## config.mk

```make
export PLATFORM = ihp-sg13g2
export DESIGN_NAME = decode_execute_register_flat
export DESIGN_NICKNAME = d
export VERILOG_FILES = /design/src/rtl/decode_execute_register_pkg.sv /design/src/rtl/decode_execute_register_if.sv /design/src/rtl/decode_execute_register_load_use_detector.sv /design/src/rtl/decode_execute_register.sv /design/src/flat_wrapper.sv
export SDC_FILE = /design/constraint.sdc
export NUM_CORES = 1
export LEC_CHECK = 0
export BUFFER_PORTS_ARGS = -buffer_cell sg13g2_buf_2
export CORE_ASPECT_RATIO = 1.2
export CORE_UTILIZATION = 53
export DETAILED_ROUTE_END_ITERATION = 6
export GPL_TIMING_DRIVEN = 0
export PLACE_DENSITY = 0.88
export SYNTH_ARGS = -nofsm -noshare
export SYNTH_HDL_FRONTEND = slang
export SYNTH_SLANG_ARGS = --single-unit
export TNS_END_PERCENT = 20
```

## constraint.sdc

```tcl
create_clock -name clk_i -period 3.2 [get_ports clk_i]
set_input_delay 0.32 -clock clk_i [delete_from_list [all_inputs] [get_ports clk_i]]
set_output_delay 0.32 -clock clk_i [all_outputs]
set_load 0.05 [all_outputs]
```

## src/rtl/decode_execute_register_pkg.sv

```systemverilog
// -----------------------------------------------------------------------------
// decode_execute_register_pkg
// Shared pipeline types for the decode -> execute boundary:
//   register_e       architectural integer register index (x0..x31)
//   dx_payload_t     every field held in the decode/execute pipeline register
//   DX_BUBBLE        the single "no instruction" value of that register
//   sat_inc16        saturating increment used by the load-use bubble counter
// No ports (package).
// -----------------------------------------------------------------------------
package decode_execute_register_pkg;

   localparam int unsigned DX_XLEN = 32;

   typedef enum logic [4:0] {
      X0  = 5'd0,  X1  = 5'd1,  X2  = 5'd2,  X3  = 5'd3,
      X4  = 5'd4,  X5  = 5'd5,  X6  = 5'd6,  X7  = 5'd7,
      X8  = 5'd8,  X9  = 5'd9,  X10 = 5'd10, X11 = 5'd11,
      X12 = 5'd12, X13 = 5'd13, X14 = 5'd14, X15 = 5'd15,
      X16 = 5'd16, X17 = 5'd17, X18 = 5'd18, X19 = 5'd19,
      X20 = 5'd20, X21 = 5'd21, X22 = 5'd22, X23 = 5'd23,
      X24 = 5'd24, X25 = 5'd25, X26 = 5'd26, X27 = 5'd27,
      X28 = 5'd28, X29 = 5'd29, X30 = 5'd30, X31 = 5'd31
   } register_e;

   typedef logic [DX_XLEN-1:0] dx_word_t;

   typedef struct packed {
      logic      valid;
      register_e rs1_address;
      register_e rs2_address;
      logic      rd_address_valid;
      register_e rd_address;
      logic      is_load;
      dx_word_t  rs1_data;
      dx_word_t  rs2_data;
      dx_word_t  immediate;
      dx_word_t  pc;
   } dx_payload_t;

   // One bubble encoding shared by reset, flush and load-use insertion.
   localparam dx_payload_t DX_BUBBLE = '{
      valid:            1'b0,
      rs1_address:      X0,
      rs2_address:      X0,
      rd_address_valid: 1'b0,
      rd_address:       X0,
      is_load:          1'b0,
      rs1_data:         {DX_XLEN{1'b0}},
      rs2_data:         {DX_XLEN{1'b0}},
      immediate:        {DX_XLEN{1'b0}},
      pc:               {DX_XLEN{1'b0}}
   };

   localparam logic [15:0] LOAD_USE_COUNT_MAX = 16'hFFFF;

   // Increment that sticks at all-ones instead of wrapping.
   function automatic logic [15:0] sat_inc16(input logic [15:0] value);
      logic [15:0] result;
      if (value == LOAD_USE_COUNT_MAX) begin
         result = value;
      end else begin
         result = value + 16'd1;
      end
      return result;
   endfunction

endpackage

```

## src/rtl/decode_execute_register_if.sv

```systemverilog
// -----------------------------------------------------------------------------
// decode_execute_register_if
// Bundles the decode-side inputs, execute-side controls and the registered
// decode/execute outputs of the pipeline register.
//   master : decode/execute environment (drives d_*, x_stall_i, flush_i)
//   slave  : the pipeline register (drives d_stall_o, dx_*, load_use_count_o)
// Parameter XLEN: data / PC / immediate width.
// -----------------------------------------------------------------------------
interface decode_execute_register_if
   import decode_execute_register_pkg::*;
#(
   parameter int unsigned XLEN = DX_XLEN
);

   // decode stage
   logic            d_valid_i;
   register_e       d_rs1_address_i;
   register_e       d_rs2_address_i;
   logic            d_rs1_used_i;
   logic            d_rs2_used_i;
   logic            d_rd_address_valid_i;
   register_e       d_rd_address_i;
   logic            d_is_load_i;
   logic [XLEN-1:0] d_rs1_data_i;
   logic [XLEN-1:0] d_rs2_data_i;
   logic [XLEN-1:0] d_immediate_i;
   logic [XLEN-1:0] d_pc_i;

   // execute stage control
   logic            x_stall_i;
   logic            flush_i;

   // back-pressure to decode/fetch
   logic            d_stall_o;

   // registered decode/execute copies
   logic            dx_valid_o;
   register_e       dx_rs1_address_o;
   register_e       dx_rs2_address_o;
   logic            dx_rd_address_valid_o;
   register_e       dx_rd_address_o;
   logic            dx_is_load_o;
   logic [XLEN-1:0] dx_rs1_data_o;
   logic [XLEN-1:0] dx_rs2_data_o;
   logic [XLEN-1:0] dx_immediate_o;
   logic [XLEN-1:0] dx_pc_o;
   logic [15:0]     load_use_count_o;

   modport master (
      output d_valid_i, d_rs1_address_i, d_rs2_address_i, d_rs1_used_i,
             d_rs2_used_i, d_rd_address_valid_i, d_rd_address_i, d_is_load_i,
             d_rs1_data_i, d_rs2_data_i, d_immediate_i, d_pc_i,
             x_stall_i, flush_i,
      input  d_stall_o, dx_valid_o, dx_rs1_address_o, dx_rs2_address_o,
             dx_rd_address_valid_o, dx_rd_address_o, dx_is_load_o,
             dx_rs1_data_o, dx_rs2_data_o, dx_immediate_o, dx_pc_o,
             load_use_count_o
   );

   modport slave (
      input  d_valid_i, d_rs1_address_i, d_rs2_address_i, d_rs1_used_i,
             d_rs2_used_i, d_rd_address_valid_i, d_rd_address_i, d_is_load_i,
             d_rs1_data_i, d_rs2_data_i, d_immediate_i, d_pc_i,
             x_stall_i, flush_i,
      output d_stall_o, dx_valid_o, dx_rs1_address_o, dx_rs2_address_o,
             dx_rd_address_valid_o, dx_rd_address_o, dx_is_load_o,
             dx_rs1_data_o, dx_rs2_data_o, dx_immediate_o, dx_pc_o,
             load_use_count_o
   );

endinterface

```

## src/rtl/decode_execute_register_load_use_detector.sv

```systemverilog
// -----------------------------------------------------------------------------
// load_use_detector
// Purely combinational load-use hazard check between the instruction held in
// the decode/execute register and the instruction currently in decode.
// Ports:
//   dx_valid, dx_is_load, dx_rd_address_valid, dx_rd_address : older stage
//   d_valid, d_rs1_used, d_rs1_address, d_rs2_used, d_rs2_address : decode
//   hazard : decode must wait one cycle for the load result
// -----------------------------------------------------------------------------
module load_use_detector
   import decode_execute_register_pkg::*;
(
   input  logic      dx_valid,
   input  logic      dx_is_load,
   input  logic      dx_rd_address_valid,
   input  register_e dx_rd_address,
   input  logic      d_valid,
   input  logic      d_rs1_used,
   input  register_e d_rs1_address,
   input  logic      d_rs2_used,
   input  register_e d_rs2_address,
   output logic      hazard
);

   logic producer_s;
   logic rs1_match_s;
   logic rs2_match_s;

   // A load writing x0 produces nothing observable, so it never blocks.
   always_comb begin
      producer_s  = dx_valid & dx_is_load & dx_rd_address_valid
                    & (dx_rd_address != X0);
      rs1_match_s = d_rs1_used & (d_rs1_address == dx_rd_address);
      rs2_match_s = d_rs2_used & (d_rs2_address == dx_rd_address);
      if (producer_s && d_valid) begin
         hazard = rs1_match_s | rs2_match_s;
      end else begin
         hazard = 1'b0;
      end
   end

endmodule

```

## src/rtl/decode_execute_register.sv

```systemverilog
// -----------------------------------------------------------------------------
// decode_execute_register
// Decode -> execute pipeline register with flush, execute back-pressure and
// load-use bubble insertion, plus a saturating count of load-use bubbles.
// Ports:
//   clk_i  : sole clock, rising edge
//   rst_ni : asynchronous active-low reset (register -> bubble, count -> 0)
//   bus    : decode_execute_register_if.slave carrying d_* inputs,
//            x_stall_i / flush_i, d_stall_o and all registered dx_* outputs
// Edge priority: flush > execute stall > load-use hazard > capture.
// -----------------------------------------------------------------------------
module decode_execute_register
   import decode_execute_register_pkg::*;
#(
   parameter int unsigned XLEN = DX_XLEN
) (
   input  logic                       clk_i,
   input  logic                       rst_ni,
   decode_execute_register_if.slave   bus
);

   dx_payload_t payload_r;
   dx_payload_t capture_s;
   dx_payload_t next_payload_s;
   logic [15:0] count_r;
   logic [15:0] next_count_s;
   logic        hazard_s;
   logic        stall_s;

   load_use_detector u_load_use_detector (
      .dx_valid            (payload_r.valid),
      .dx_is_load          (payload_r.is_load),
      .dx_rd_address_valid (payload_r.rd_address_valid),
      .dx_rd_address       (payload_r.rd_address),
      .d_valid             (bus.d_valid_i),
      .d_rs1_used          (bus.d_rs1_used_i),
      .d_rs1_address       (bus.d_rs1_address_i),
      .d_rs2_used          (bus.d_rs2_used_i),
      .d_rs2_address       (bus.d_rs2_address_i),
      .hazard              (hazard_s)
   );

   // Pack the decode fields; an invalid decode slot becomes a clean bubble.
   always_comb begin
      capture_s = DX_BUBBLE;
      if (bus.d_valid_i) begin
         capture_s.valid            = 1'b1;
         capture_s.rs1_address      = bus.d_rs1_address_i;
         capture_s.rs2_address      = bus.d_rs2_address_i;
         capture_s.rd_address_valid = bus.d_rd_address_valid_i;
         capture_s.rd_address       = bus.d_rd_address_i;
         capture_s.is_load          = bus.d_is_load_i;
         capture_s.rs1_data         = DX_XLEN'(bus.d_rs1_data_i);
         capture_s.rs2_data         = DX_XLEN'(bus.d_rs2_data_i);
         capture_s.immediate        = DX_XLEN'(bus.d_immediate_i);
         capture_s.pc               = DX_XLEN'(bus.d_pc_i);
      end else begin
         capture_s = DX_BUBBLE;
      end
   end

   // Prioritised next-state selection; also drives the decode stall.
   always_comb begin
      next_payload_s = payload_r;
      next_count_s   = count_r;
      stall_s        = 1'b0;
      if (bus.flush_i) begin
         // Redirect wins: the squashed decode slot need not be held.
         next_payload_s = DX_BUBBLE;
         stall_s        = 1'b0;
      end else if (bus.x_stall_i) begin
         next_payload_s = payload_r;
         stall_s        = 1'b1;
      end else if (hazard_s) begin
         // Decode keeps the consumer; one bubble lets the load reach MW.
         next_payload_s = DX_BUBBLE;
         next_count_s   = sat_inc16(count_r);
         stall_s        = 1'b1;
      end else begin
         next_payload_s = capture_s;
         stall_s        = 1'b0;
      end
   end

   // Pipeline register and bubble counter.
   always_ff @(posedge clk_i or negedge rst_ni) begin
      if (!rst_ni) begin
         payload_r <= DX_BUBBLE;
         count_r   <= 16'd0;
      end else begin
         payload_r <= next_payload_s;
         count_r   <= next_count_s;
      end
   end

   assign bus.d_stall_o             = stall_s;
   assign bus.dx_valid_o            = payload_r.valid;
   assign bus.dx_rs1_address_o      = payload_r.rs1_address;
   assign bus.dx_rs2_address_o      = payload_r.rs2_address;
   assign bus.dx_rd_address_valid_o = payload_r.rd_address_valid;
   assign bus.dx_rd_address_o       = payload_r.rd_address;
   assign bus.dx_is_load_o          = payload_r.is_load;
   assign bus.dx_rs1_data_o         = XLEN'(payload_r.rs1_data);
   assign bus.dx_rs2_data_o         = XLEN'(payload_r.rs2_data);
   assign bus.dx_immediate_o        = XLEN'(payload_r.immediate);
   assign bus.dx_pc_o               = XLEN'(payload_r.pc);
   assign bus.load_use_count_o      = count_r;

endmodule

```

## src/flat_wrapper.sv

```systemverilog
// flat-port wrapper written by rule: the top's interface ports become plain ports
module decode_execute_register_flat import decode_execute_register_pkg::*;
#(
   parameter int unsigned XLEN = DX_XLEN
)
  (clk_i, rst_ni, bus_d_valid_i, bus_d_rs1_address_i, bus_d_rs2_address_i, bus_d_rs1_used_i, bus_d_rs2_used_i, bus_d_rd_address_valid_i, bus_d_rd_address_i, bus_d_is_load_i, bus_d_rs1_data_i, bus_d_rs2_data_i, bus_d_immediate_i, bus_d_pc_i, bus_x_stall_i, bus_flush_i, bus_d_stall_o, bus_dx_valid_o, bus_dx_rs1_address_o, bus_dx_rs2_address_o, bus_dx_rd_address_valid_o, bus_dx_rd_address_o, bus_dx_is_load_o, bus_dx_rs1_data_o, bus_dx_rs2_data_o, bus_dx_immediate_o, bus_dx_pc_o, bus_load_use_count_o);
  decode_execute_register_if #(.XLEN(XLEN)) bus_i ();
  input  logic clk_i;
  input  logic rst_ni;
  input wire logic [$bits(bus_i.d_valid_i)-1:0] bus_d_valid_i;
  input wire logic [$bits(bus_i.d_rs1_address_i)-1:0] bus_d_rs1_address_i;
  input wire logic [$bits(bus_i.d_rs2_address_i)-1:0] bus_d_rs2_address_i;
  input wire logic [$bits(bus_i.d_rs1_used_i)-1:0] bus_d_rs1_used_i;
  input wire logic [$bits(bus_i.d_rs2_used_i)-1:0] bus_d_rs2_used_i;
  input wire logic [$bits(bus_i.d_rd_address_valid_i)-1:0] bus_d_rd_address_valid_i;
  input wire logic [$bits(bus_i.d_rd_address_i)-1:0] bus_d_rd_address_i;
  input wire logic [$bits(bus_i.d_is_load_i)-1:0] bus_d_is_load_i;
  input wire logic [$bits(bus_i.d_rs1_data_i)-1:0] bus_d_rs1_data_i;
  input wire logic [$bits(bus_i.d_rs2_data_i)-1:0] bus_d_rs2_data_i;
  input wire logic [$bits(bus_i.d_immediate_i)-1:0] bus_d_immediate_i;
  input wire logic [$bits(bus_i.d_pc_i)-1:0] bus_d_pc_i;
  input wire logic [$bits(bus_i.x_stall_i)-1:0] bus_x_stall_i;
  input wire logic [$bits(bus_i.flush_i)-1:0] bus_flush_i;
  output wire logic [$bits(bus_i.d_stall_o)-1:0] bus_d_stall_o;
  output wire logic [$bits(bus_i.dx_valid_o)-1:0] bus_dx_valid_o;
  output wire logic [$bits(bus_i.dx_rs1_address_o)-1:0] bus_dx_rs1_address_o;
  output wire logic [$bits(bus_i.dx_rs2_address_o)-1:0] bus_dx_rs2_address_o;
  output wire logic [$bits(bus_i.dx_rd_address_valid_o)-1:0] bus_dx_rd_address_valid_o;
  output wire logic [$bits(bus_i.dx_rd_address_o)-1:0] bus_dx_rd_address_o;
  output wire logic [$bits(bus_i.dx_is_load_o)-1:0] bus_dx_is_load_o;
  output wire logic [$bits(bus_i.dx_rs1_data_o)-1:0] bus_dx_rs1_data_o;
  output wire logic [$bits(bus_i.dx_rs2_data_o)-1:0] bus_dx_rs2_data_o;
  output wire logic [$bits(bus_i.dx_immediate_o)-1:0] bus_dx_immediate_o;
  output wire logic [$bits(bus_i.dx_pc_o)-1:0] bus_dx_pc_o;
  output wire logic [$bits(bus_i.load_use_count_o)-1:0] bus_load_use_count_o;
  assign bus_i.d_valid_i = bus_d_valid_i;
  assign bus_i.d_rs1_address_i = bus_d_rs1_address_i;
  assign bus_i.d_rs2_address_i = bus_d_rs2_address_i;
  assign bus_i.d_rs1_used_i = bus_d_rs1_used_i;
  assign bus_i.d_rs2_used_i = bus_d_rs2_used_i;
  assign bus_i.d_rd_address_valid_i = bus_d_rd_address_valid_i;
  assign bus_i.d_rd_address_i = bus_d_rd_address_i;
  assign bus_i.d_is_load_i = bus_d_is_load_i;
  assign bus_i.d_rs1_data_i = bus_d_rs1_data_i;
  assign bus_i.d_rs2_data_i = bus_d_rs2_data_i;
  assign bus_i.d_immediate_i = bus_d_immediate_i;
  assign bus_i.d_pc_i = bus_d_pc_i;
  assign bus_i.x_stall_i = bus_x_stall_i;
  assign bus_i.flush_i = bus_flush_i;
  assign bus_d_stall_o = bus_i.d_stall_o;
  assign bus_dx_valid_o = bus_i.dx_valid_o;
  assign bus_dx_rs1_address_o = bus_i.dx_rs1_address_o;
  assign bus_dx_rs2_address_o = bus_i.dx_rs2_address_o;
  assign bus_dx_rd_address_valid_o = bus_i.dx_rd_address_valid_o;
  assign bus_dx_rd_address_o = bus_i.dx_rd_address_o;
  assign bus_dx_is_load_o = bus_i.dx_is_load_o;
  assign bus_dx_rs1_data_o = bus_i.dx_rs1_data_o;
  assign bus_dx_rs2_data_o = bus_i.dx_rs2_data_o;
  assign bus_dx_immediate_o = bus_i.dx_immediate_o;
  assign bus_dx_pc_o = bus_i.dx_pc_o;
  assign bus_load_use_count_o = bus_i.load_use_count_o;
  decode_execute_register #(.XLEN(XLEN)) u_core (.clk_i(clk_i), .rst_ni(rst_ni), .bus(bus_i));
endmodule
```

==> metrics.cfg, run 1 <==
[outcome]
status=finished with violations
violations=max-fanout violations

[floorplanning]
rows=44
initial_core_util_pct=54.1
io_pins=315
nWellTaps=0
coreArea_um2=23400
die-area_um2=35900
die_h_um=204
die_width_um=176

[clock_tree]
ctsHoldBuffers=0
clk_pin_slew_ns=0.02
cts_setup_buffers=0
h-tree-depth=5
cts_sinks=162
cts-root-buf=buf_8
clk_latency_ns=0.37
cts_resized=0
cts_tree=done
cts_buffers=49
clockBufferDepth=3

[sta]
finClkSkew_ns=0.00714
fin_crit_sh_pct=70.1
drv_slew=0
finalSetupViolCount=0
drv_fanout=1
finalHoldViolCount=0
max-slew-margin-rel_pct=83.1
max_freq_mhz=446
setup_tns_ns=0
period_needed_ns=2.24
rsz0062_at_grt=false
worst_pin_slew_ns=0.424

[setup_path]
cp_slowest_stage_delay_ns=0.23
crit_chain=xor2_1 -> nor4_2 -> a22oi_1 -> buf_4 -> buf_1 -> buf_2 -> buf_1 -> o21ai_1 -> nor2b_1 -> buf_2
r2r-start=u_core.bus.dx_rd_address_o[0]$_DFFE_PN0P_
cp-start-kind=register
critPathMaxFanout=8
slowest_stage=dfrbpq_1
critPathArrivalTime_ns=1.92
startpoint=u_core.bus.dx_rd_address_o[0]$_DFFE_PN0P_
endpoint_kind=output port
crit_type=register to output port
required_ns=2.88

[layout]
fin_cells=1150
num_antenna_cells=0
area_growth_pct=38.2
design_area_um2=17500
drive_gt1_share_pct=33.6
nets=1302

[yosys]
synth_flop_cell=dfrbpq_1
yosysTopAreaCell=dfrbpq_1
synth_fp_nets=872
yosysWarnings=1
synthCells=720
synth.distinct_cells=27
synth_most_common_cell=dfrbpq_1
synth_area_um2=12600
syn_avg_cell_area_um2=17.6
synth_area_leaders=dfrbpq_1, o21ai_1, nand2_1
netlist.area_leader.share_pct=62.8
synth_common_cells=dfrbpq_1, nand2_1, inv_1
yosys_register_bits=162
yosysSeqAreaShare_pct=62.8

[route]
avgViaCountPerCell=5.53
drc=0
detail_route.iter0.violations=324
wl_per_cell_um=28.9
drtAntennaViolNets=0
drt-total-wl_um=33300
vias=6356
firstDrtPassIters=5

[place]
hpwl_um=26000
port_buffers=314
placed_area_um2=16000
gp_congestion=0.587
dp.cells=1099

[hold_path]
hold_class=primary input to register
hold_start=bus_d_pc_i[23]

[global_routing]
grt_antenna_before_repair=0
grt-ovfl-total=0
grt_pass1_wl_um=48900
grt_pass1_vias=6347
track_usage_pct=12.2
grt_max_degree=17

[power_and_ir_drop]
max-vdd-ir-drop_mv=3.69
powerDensity_nw_per_um2=309
p_leak_nw=520

[flow_run]
drv_cap=0

flip-flops by register name (all words and copies together) (netlist names):
signal / flops
u_core.bus.dx_immediate_o: 32
u_core.bus.dx_is_load_o: 1
u_core.bus.dx_pc_o: 32
u_core.bus.dx_rd_address_o: 5
u_core.bus.dx_rd_address_valid_o: 1
u_core.bus.dx_rs1_address_o: 5
u_core.bus.dx_rs1_data_o: 32
u_core.bus.dx_rs2_address_o: 5
u_core.bus.dx_rs2_data_o: 32
u_core.bus.dx_valid_o: 1
u_core.bus.load_use_count_o: 16
path summary, 6_finish.rpt:
check	end	slack, ns	cells after the start
worst min-delay path	u_core.bus.dx_pc_o[23]$_DFFE_PN0P_	0.13	3
max in group asynchronous	u_core.bus.dx_rs2_data_o[23]$_DFFE_PN0P_	2.19	5
worst min register to register	u_core.bus.dx_rs2_address_o[1]$_DFFE_PN0P_	0.28	2
worst max register to register	u_core.bus.dx_rs1_data_o[19]$_DFFE_PN0P_	1.04	12
min in group asynchronous	u_core.bus.dx_immediate_o[4]$_DFFE_PN0P_	0.46	3
worst max-delay path	bus_d_stall_o	0.96	10
cell usage in the layout, fill, tap and decap left out:
cell,n
and3_1,1
nor3_1,9
a21oi_2,1
buf_8,47
mux2_1,1
or2_1,2
nor2b_1,1
a22oi_1,1
nand2_1,152
buf_2,316
nand2b_1,1
xnor2_1,4
nor4_2,1
o21ai_1,147
buf_4,3
buf_1,82
inv_1,153
dfrbpq_1,162
nand3_1,4
nor4_1,9
and2_1,4
and4_1,4
buf_16,18
nand4_1,4
xor2_1,20
a21o_1,1
nor2_1,2
cells by family after synthesis:
family,Yosys count,share of synthesized area (%)
xor gates and xnor gates,24,2.76
DFF,162,62.8
AOI/OAI and AO/OA,150,10.8
buffers and inverters,189,11.3
and+or+nand+nor,194,12.2
muxes,1,0.143
final cells by class:
type                    count  area, um2
inverters                 151        822
clock inverters             2       10.9
clock buffers              49       1500
fillers                   977       5910
plain buffers              38        606
flip-flops and latches    162       7940
multi-input cells         369       3280
repair buffers            379       3320
critical path: cells and delay by family, from the launching register on:
kind                   cells  cell delay (ns)
XOR/XNOR                   1             0.14
flip-flops                 1             0.23
AO/OA/AOI/OAI              2             0.23
AND/OR/NAND/NOR            2             0.28
buffers and inverters      5             0.69
layer usage:
| metal | global-route usage, % | vias to the layer above | wire length, um |
|---|---|---|---|
| Metal2 | 32.5 | 2927 | 17900 |
| Metal1 | - | 3228 | - |
| Metal5 | 0 | - | 2 |
| Metal4 | 0 | 2 | 1400 |
| Metal3 | 17.8 | 199 | 14000 |
power by group:
group	internal [W]	switching, W
combinational	0.000138	0.000257
sequential	0.00282	0.0000250
clock	0.00148	0.000671
total	0.00444	0.000952
stage by stage:
stage               utilization, %  total power (W)  setup slack (ns)  hold slack, ns
CTS                           74.7          0.00541             0.953           0.108
detailed placement            68.3          0.00326             0.858           0.275
global placement              66.2          0.00324             0.718           0.270
global route                  74.7          0.00552             0.808           0.103
floorplan                        -          0.00307              1.50           0.407
finish                        74.7          0.00540             0.957           0.129
Power figures use the tool's default switching activity.
==> run 2: changes to the inputs <==
--- a/config.mk
+++ b/config.mk
@@ -7,10 +7,10 @@
 export LEC_CHECK = 0
 export BUFFER_PORTS_ARGS = -buffer_cell sg13g2_buf_2
 export CORE_ASPECT_RATIO = 1.2
-export CORE_UTILIZATION = 53
+export CORE_UTILIZATION = 49
 export DETAILED_ROUTE_END_ITERATION = 6
 export GPL_TIMING_DRIVEN = 0
-export PLACE_DENSITY = 0.88
+export PLACE_DENSITY = 0.82
 export SYNTH_ARGS = -nofsm -noshare
 export SYNTH_HDL_FRONTEND = slang
 export SYNTH_SLANG_ARGS = --single-unit
==> constraint.sdc (replaced) <==
create_clock -name clk_i -period 2.3 [get_ports clk_i]
set_input_delay 0.23 -clock clk_i [delete_from_list [all_inputs] [get_ports clk_i]]
set_output_delay 0.23 -clock clk_i [all_outputs]
set_load 0.05 [all_outputs]
==> run 2 against run 1 <==
The flow still finishes with violations (max-fanout violations). Wire length fell by 3.8%. Sequential power rose by 39%. Global-route usage fell by 1.1 points. Count of clock-buffer cells in the layout did not move. Critical path depth did not move. Clock power rose by 39%. Setup slack got worse by 0.81 ns. Sequential share of layout area barely moved. Hold slack got worse by 0.097 ns. Non-clock buffer count fell by 1. Total power rose by 39%. Critical path type unchanged. Largest power group unchanged. Highest routed layer is now Metal4.
==> metrics.cfg, run 2 (same netlist as run 1, synthesis figures left out) <==
[global_routing]
metal4_usage_pct=0.0939  ; was 0%
track_usage_pct=11.1  ; was 12.2%
metal3_usage_pct=16.4  ; was 17.8%
grt_antenna_before_repair=0  ; unchanged
grt_pass1_wl_um=47700  ; was 48900 um
grt_max_degree=17  ; unchanged
grt_pass1_vias=6423  ; was 6347
grt-ovfl-total=0  ; unchanged
metal2_usage_pct=29.3  ; was 32.5%
grt.busiest_layer=Metal2  ; unchanged

[hold_path]
hold_class=primary input to register  ; unchanged
holdPathStages=3  ; unchanged
hold_end=u_core.bus.dx_rs1_data_o[16]$_DFFE_PN0P_  ; was u_core.bus.dx_pc_o[23]$_DFFE_PN0P_
hold_start=bus_d_rs1_data_i[16]  ; was bus_d_pc_i[23]

[sta]
drv_fanout=1  ; unchanged
rsz0062_at_grt=false  ; unchanged
max_freq_mhz=466
drv_slew=0  ; unchanged
finalHoldViolCount=0  ; unchanged
max-slew-margin-rel_pct=88.2  ; was 83.1%
finalSetupViolCount=0  ; unchanged
worst_pin_slew_ns=0.295  ; was 0.424 ns
finClkSkew_ns=0.00909  ; was 0.00714 ns
setup_tns_ns=0  ; unchanged
period_needed_ns=2.15
fin_crit_sh_pct=93.4

[clock_tree]
cts_tree=done  ; unchanged
cts_setup_buffers=0  ; unchanged
clk_latency_ns=0.37  ; about the same
h-tree-depth=5  ; unchanged
cts_buffers=49  ; unchanged
ctsHoldBuffers=0  ; unchanged
clk_pin_slew_ns=0.03  ; was 0.02 ns
clockBufferDepth=3  ; unchanged
cts-root-buf=buf_8  ; unchanged
cts_resized=0  ; unchanged
cts_sinks=162  ; unchanged

[setup_path]
r2r-start=u_core.bus.dx_rd_address_o[3]$_DFFE_PN0P_  ; was u_core.bus.dx_rd_address_o[0]$_DFFE_PN0P_
critPathArrivalTime_ns=1.92  ; about the same
worst-r2r-cell-count=12  ; unchanged
required_ns=2.07  ; was 2.88 ns
rrSetupSlack_ns=0.23  ; was 1.04 ns
critPathMaxFanout=8  ; unchanged
endpoint_kind=output port  ; unchanged
crit_type=register to output port  ; unchanged
r2r_end=u_core.bus.dx_rs2_address_o[2]$_DFFE_PN0P_  ; was u_core.bus.dx_rs1_data_o[19]$_DFFE_PN0P_
cp-start-kind=register  ; unchanged

[route]
firstDrtPassIters=5  ; unchanged
drt-total-wl_um=32000  ; was 33300 um
wl_per_cell_um=27.8  ; was 28.9 um
avgViaCountPerCell=5.44  ; was 5.53
detail_route.iter0.violations=319  ; was 324
drtAntennaViolNets=0  ; unchanged
vias=6246  ; was 6356
drc=0  ; unchanged

[floorplanning]
die_h_um=211  ; was 204 um
coreArea_um2=25400  ; was 23400 um2
nWellTaps=0  ; unchanged
io_pins=315  ; unchanged
initial_core_util_pct=49.8  ; was 54.1%
die_width_um=182  ; was 176 um
die-area_um2=38300  ; was 35900 um2
rows=46  ; was 44

[power_and_ir_drop]
powerDensity_nw_per_um2=429  ; was 309 nW/um2
max-vdd-ir-drop_mv=5.03  ; was 3.69 mV
p_leak_nw=642  ; was 520 nW

[layout]
design_area_um2=17500  ; about the same
fin_util_pct=68.9  ; was 74.7%
final_common_cell=buf_2  ; unchanged
nets=1301  ; was 1302
num_antenna_cells=0  ; unchanged
area_growth_pct=38.2  ; about the same
final_cell_mix=buf_2, dfrbpq_1, inv_1  ; unchanged
drive_gt1_share_pct=33.7  ; was 33.6%

[place]
gp_congestion=0.590  ; was 0.587
hpwl_um=25800  ; was 26000 um
port_buffers=314  ; unchanged
placed_area_um2=16000  ; about the same

[outcome]
status=finished with violations  ; unchanged
violations=max-fanout violations  ; unchanged

[flow_run]
drv_cap=0  ; unchanged

## run 2: cell count changes in the layout (fill, tap and decap cells not counted)
cell	before	now
buf_1	82	80
buf_2	316	317
## run 2: cell type report
cell class	instances	area, um2
clock inverters	2	10.9
flip-flops and latches	162	7940
clock buffers	49	1500
plain buffers	38	606
multi-input cells	369	3280
repair buffers	378	3310
fillers	1148	7900
inverters	151	822
## run 2: through the flow
| step | setup WS [ns] | power [W] | hold WS, ns | cells |
|---|---|---|---|---|
| final | 0.152 | 0.00749 | 0.0315 | 1149 |
| after CTS | 0.0395 | 0.00752 | 0.0165 | 1149 |
| after floorplan | 0.688 | 0.00427 | 0.327 | 720 |
| after detailed placement | -0.0118 | 0.00454 | 0.275 | 1098 |
| after global placement | -0.129 | 0.00451 | 0.270 | 1034 |
| after global routing | 0.0256 | 0.00768 | 0.00787 | 1149 |
## run 2: worst max path at each step
stage	startpoint	endpoint	cells after the start	slack [ns]
2_1_floorplan	u_core.bus.dx_rd_address_o[0]$_DFFE_PN0P_	bus_d_stall_o	7	0.69
3_3_place_gp	rst_ni	u_core.bus.load_use_count_o[11]$_DFFE_PN0P_	1	-0.13
3_5_place_dp	bus_d_rs2_address_i[4]	u_core.bus.dx_rs2_address_o[4]$_DFFE_PN0P_	13	-0.01
4_1_cts	u_core.bus.dx_rd_address_o[0]$_DFFE_PN0P_	u_core.bus.dx_rs2_address_o[4]$_DFFE_PN0P_	12	0.04
5_1_grt	u_core.bus.dx_rd_address_o[0]$_DFFE_PN0P_	bus_d_stall_o	10	0.03
6_report	u_core.bus.dx_rd_address_o[3]$_DFFE_PN0P_	bus_d_stall_o	10	0.15
## run 2: routing by layer
layer | up-vias | wire (um)
Metal2 | 2884 | 17500
Metal5 | - | 0
Metal3 | 142 | 13600
Metal4 | 0 | 902
Metal1 | 3220 | -
## run 2: worst max-delay path, cell delays in order, from the launching register on
cell and delay, ns:
dfrbpq_1 0.23, xor2_1 0.13, nor4_1 0.16, a22oi_1 0.11
buf_4 0.10, buf_1 0.15, buf_2 0.13, buf_1 0.14
o21ai_1 0.12, nor2b_1 0.12, buf_2 0.16
## run 2: report_power, final
group	total (W)	internal (W)	switching, W
Clock	0.00299	0.00206	0.000923
Combinational	0.000547	0.000192	0.000355
Sequential	0.00396	0.00393	0.0000332
Total	0.00749	0.00618	0.00131
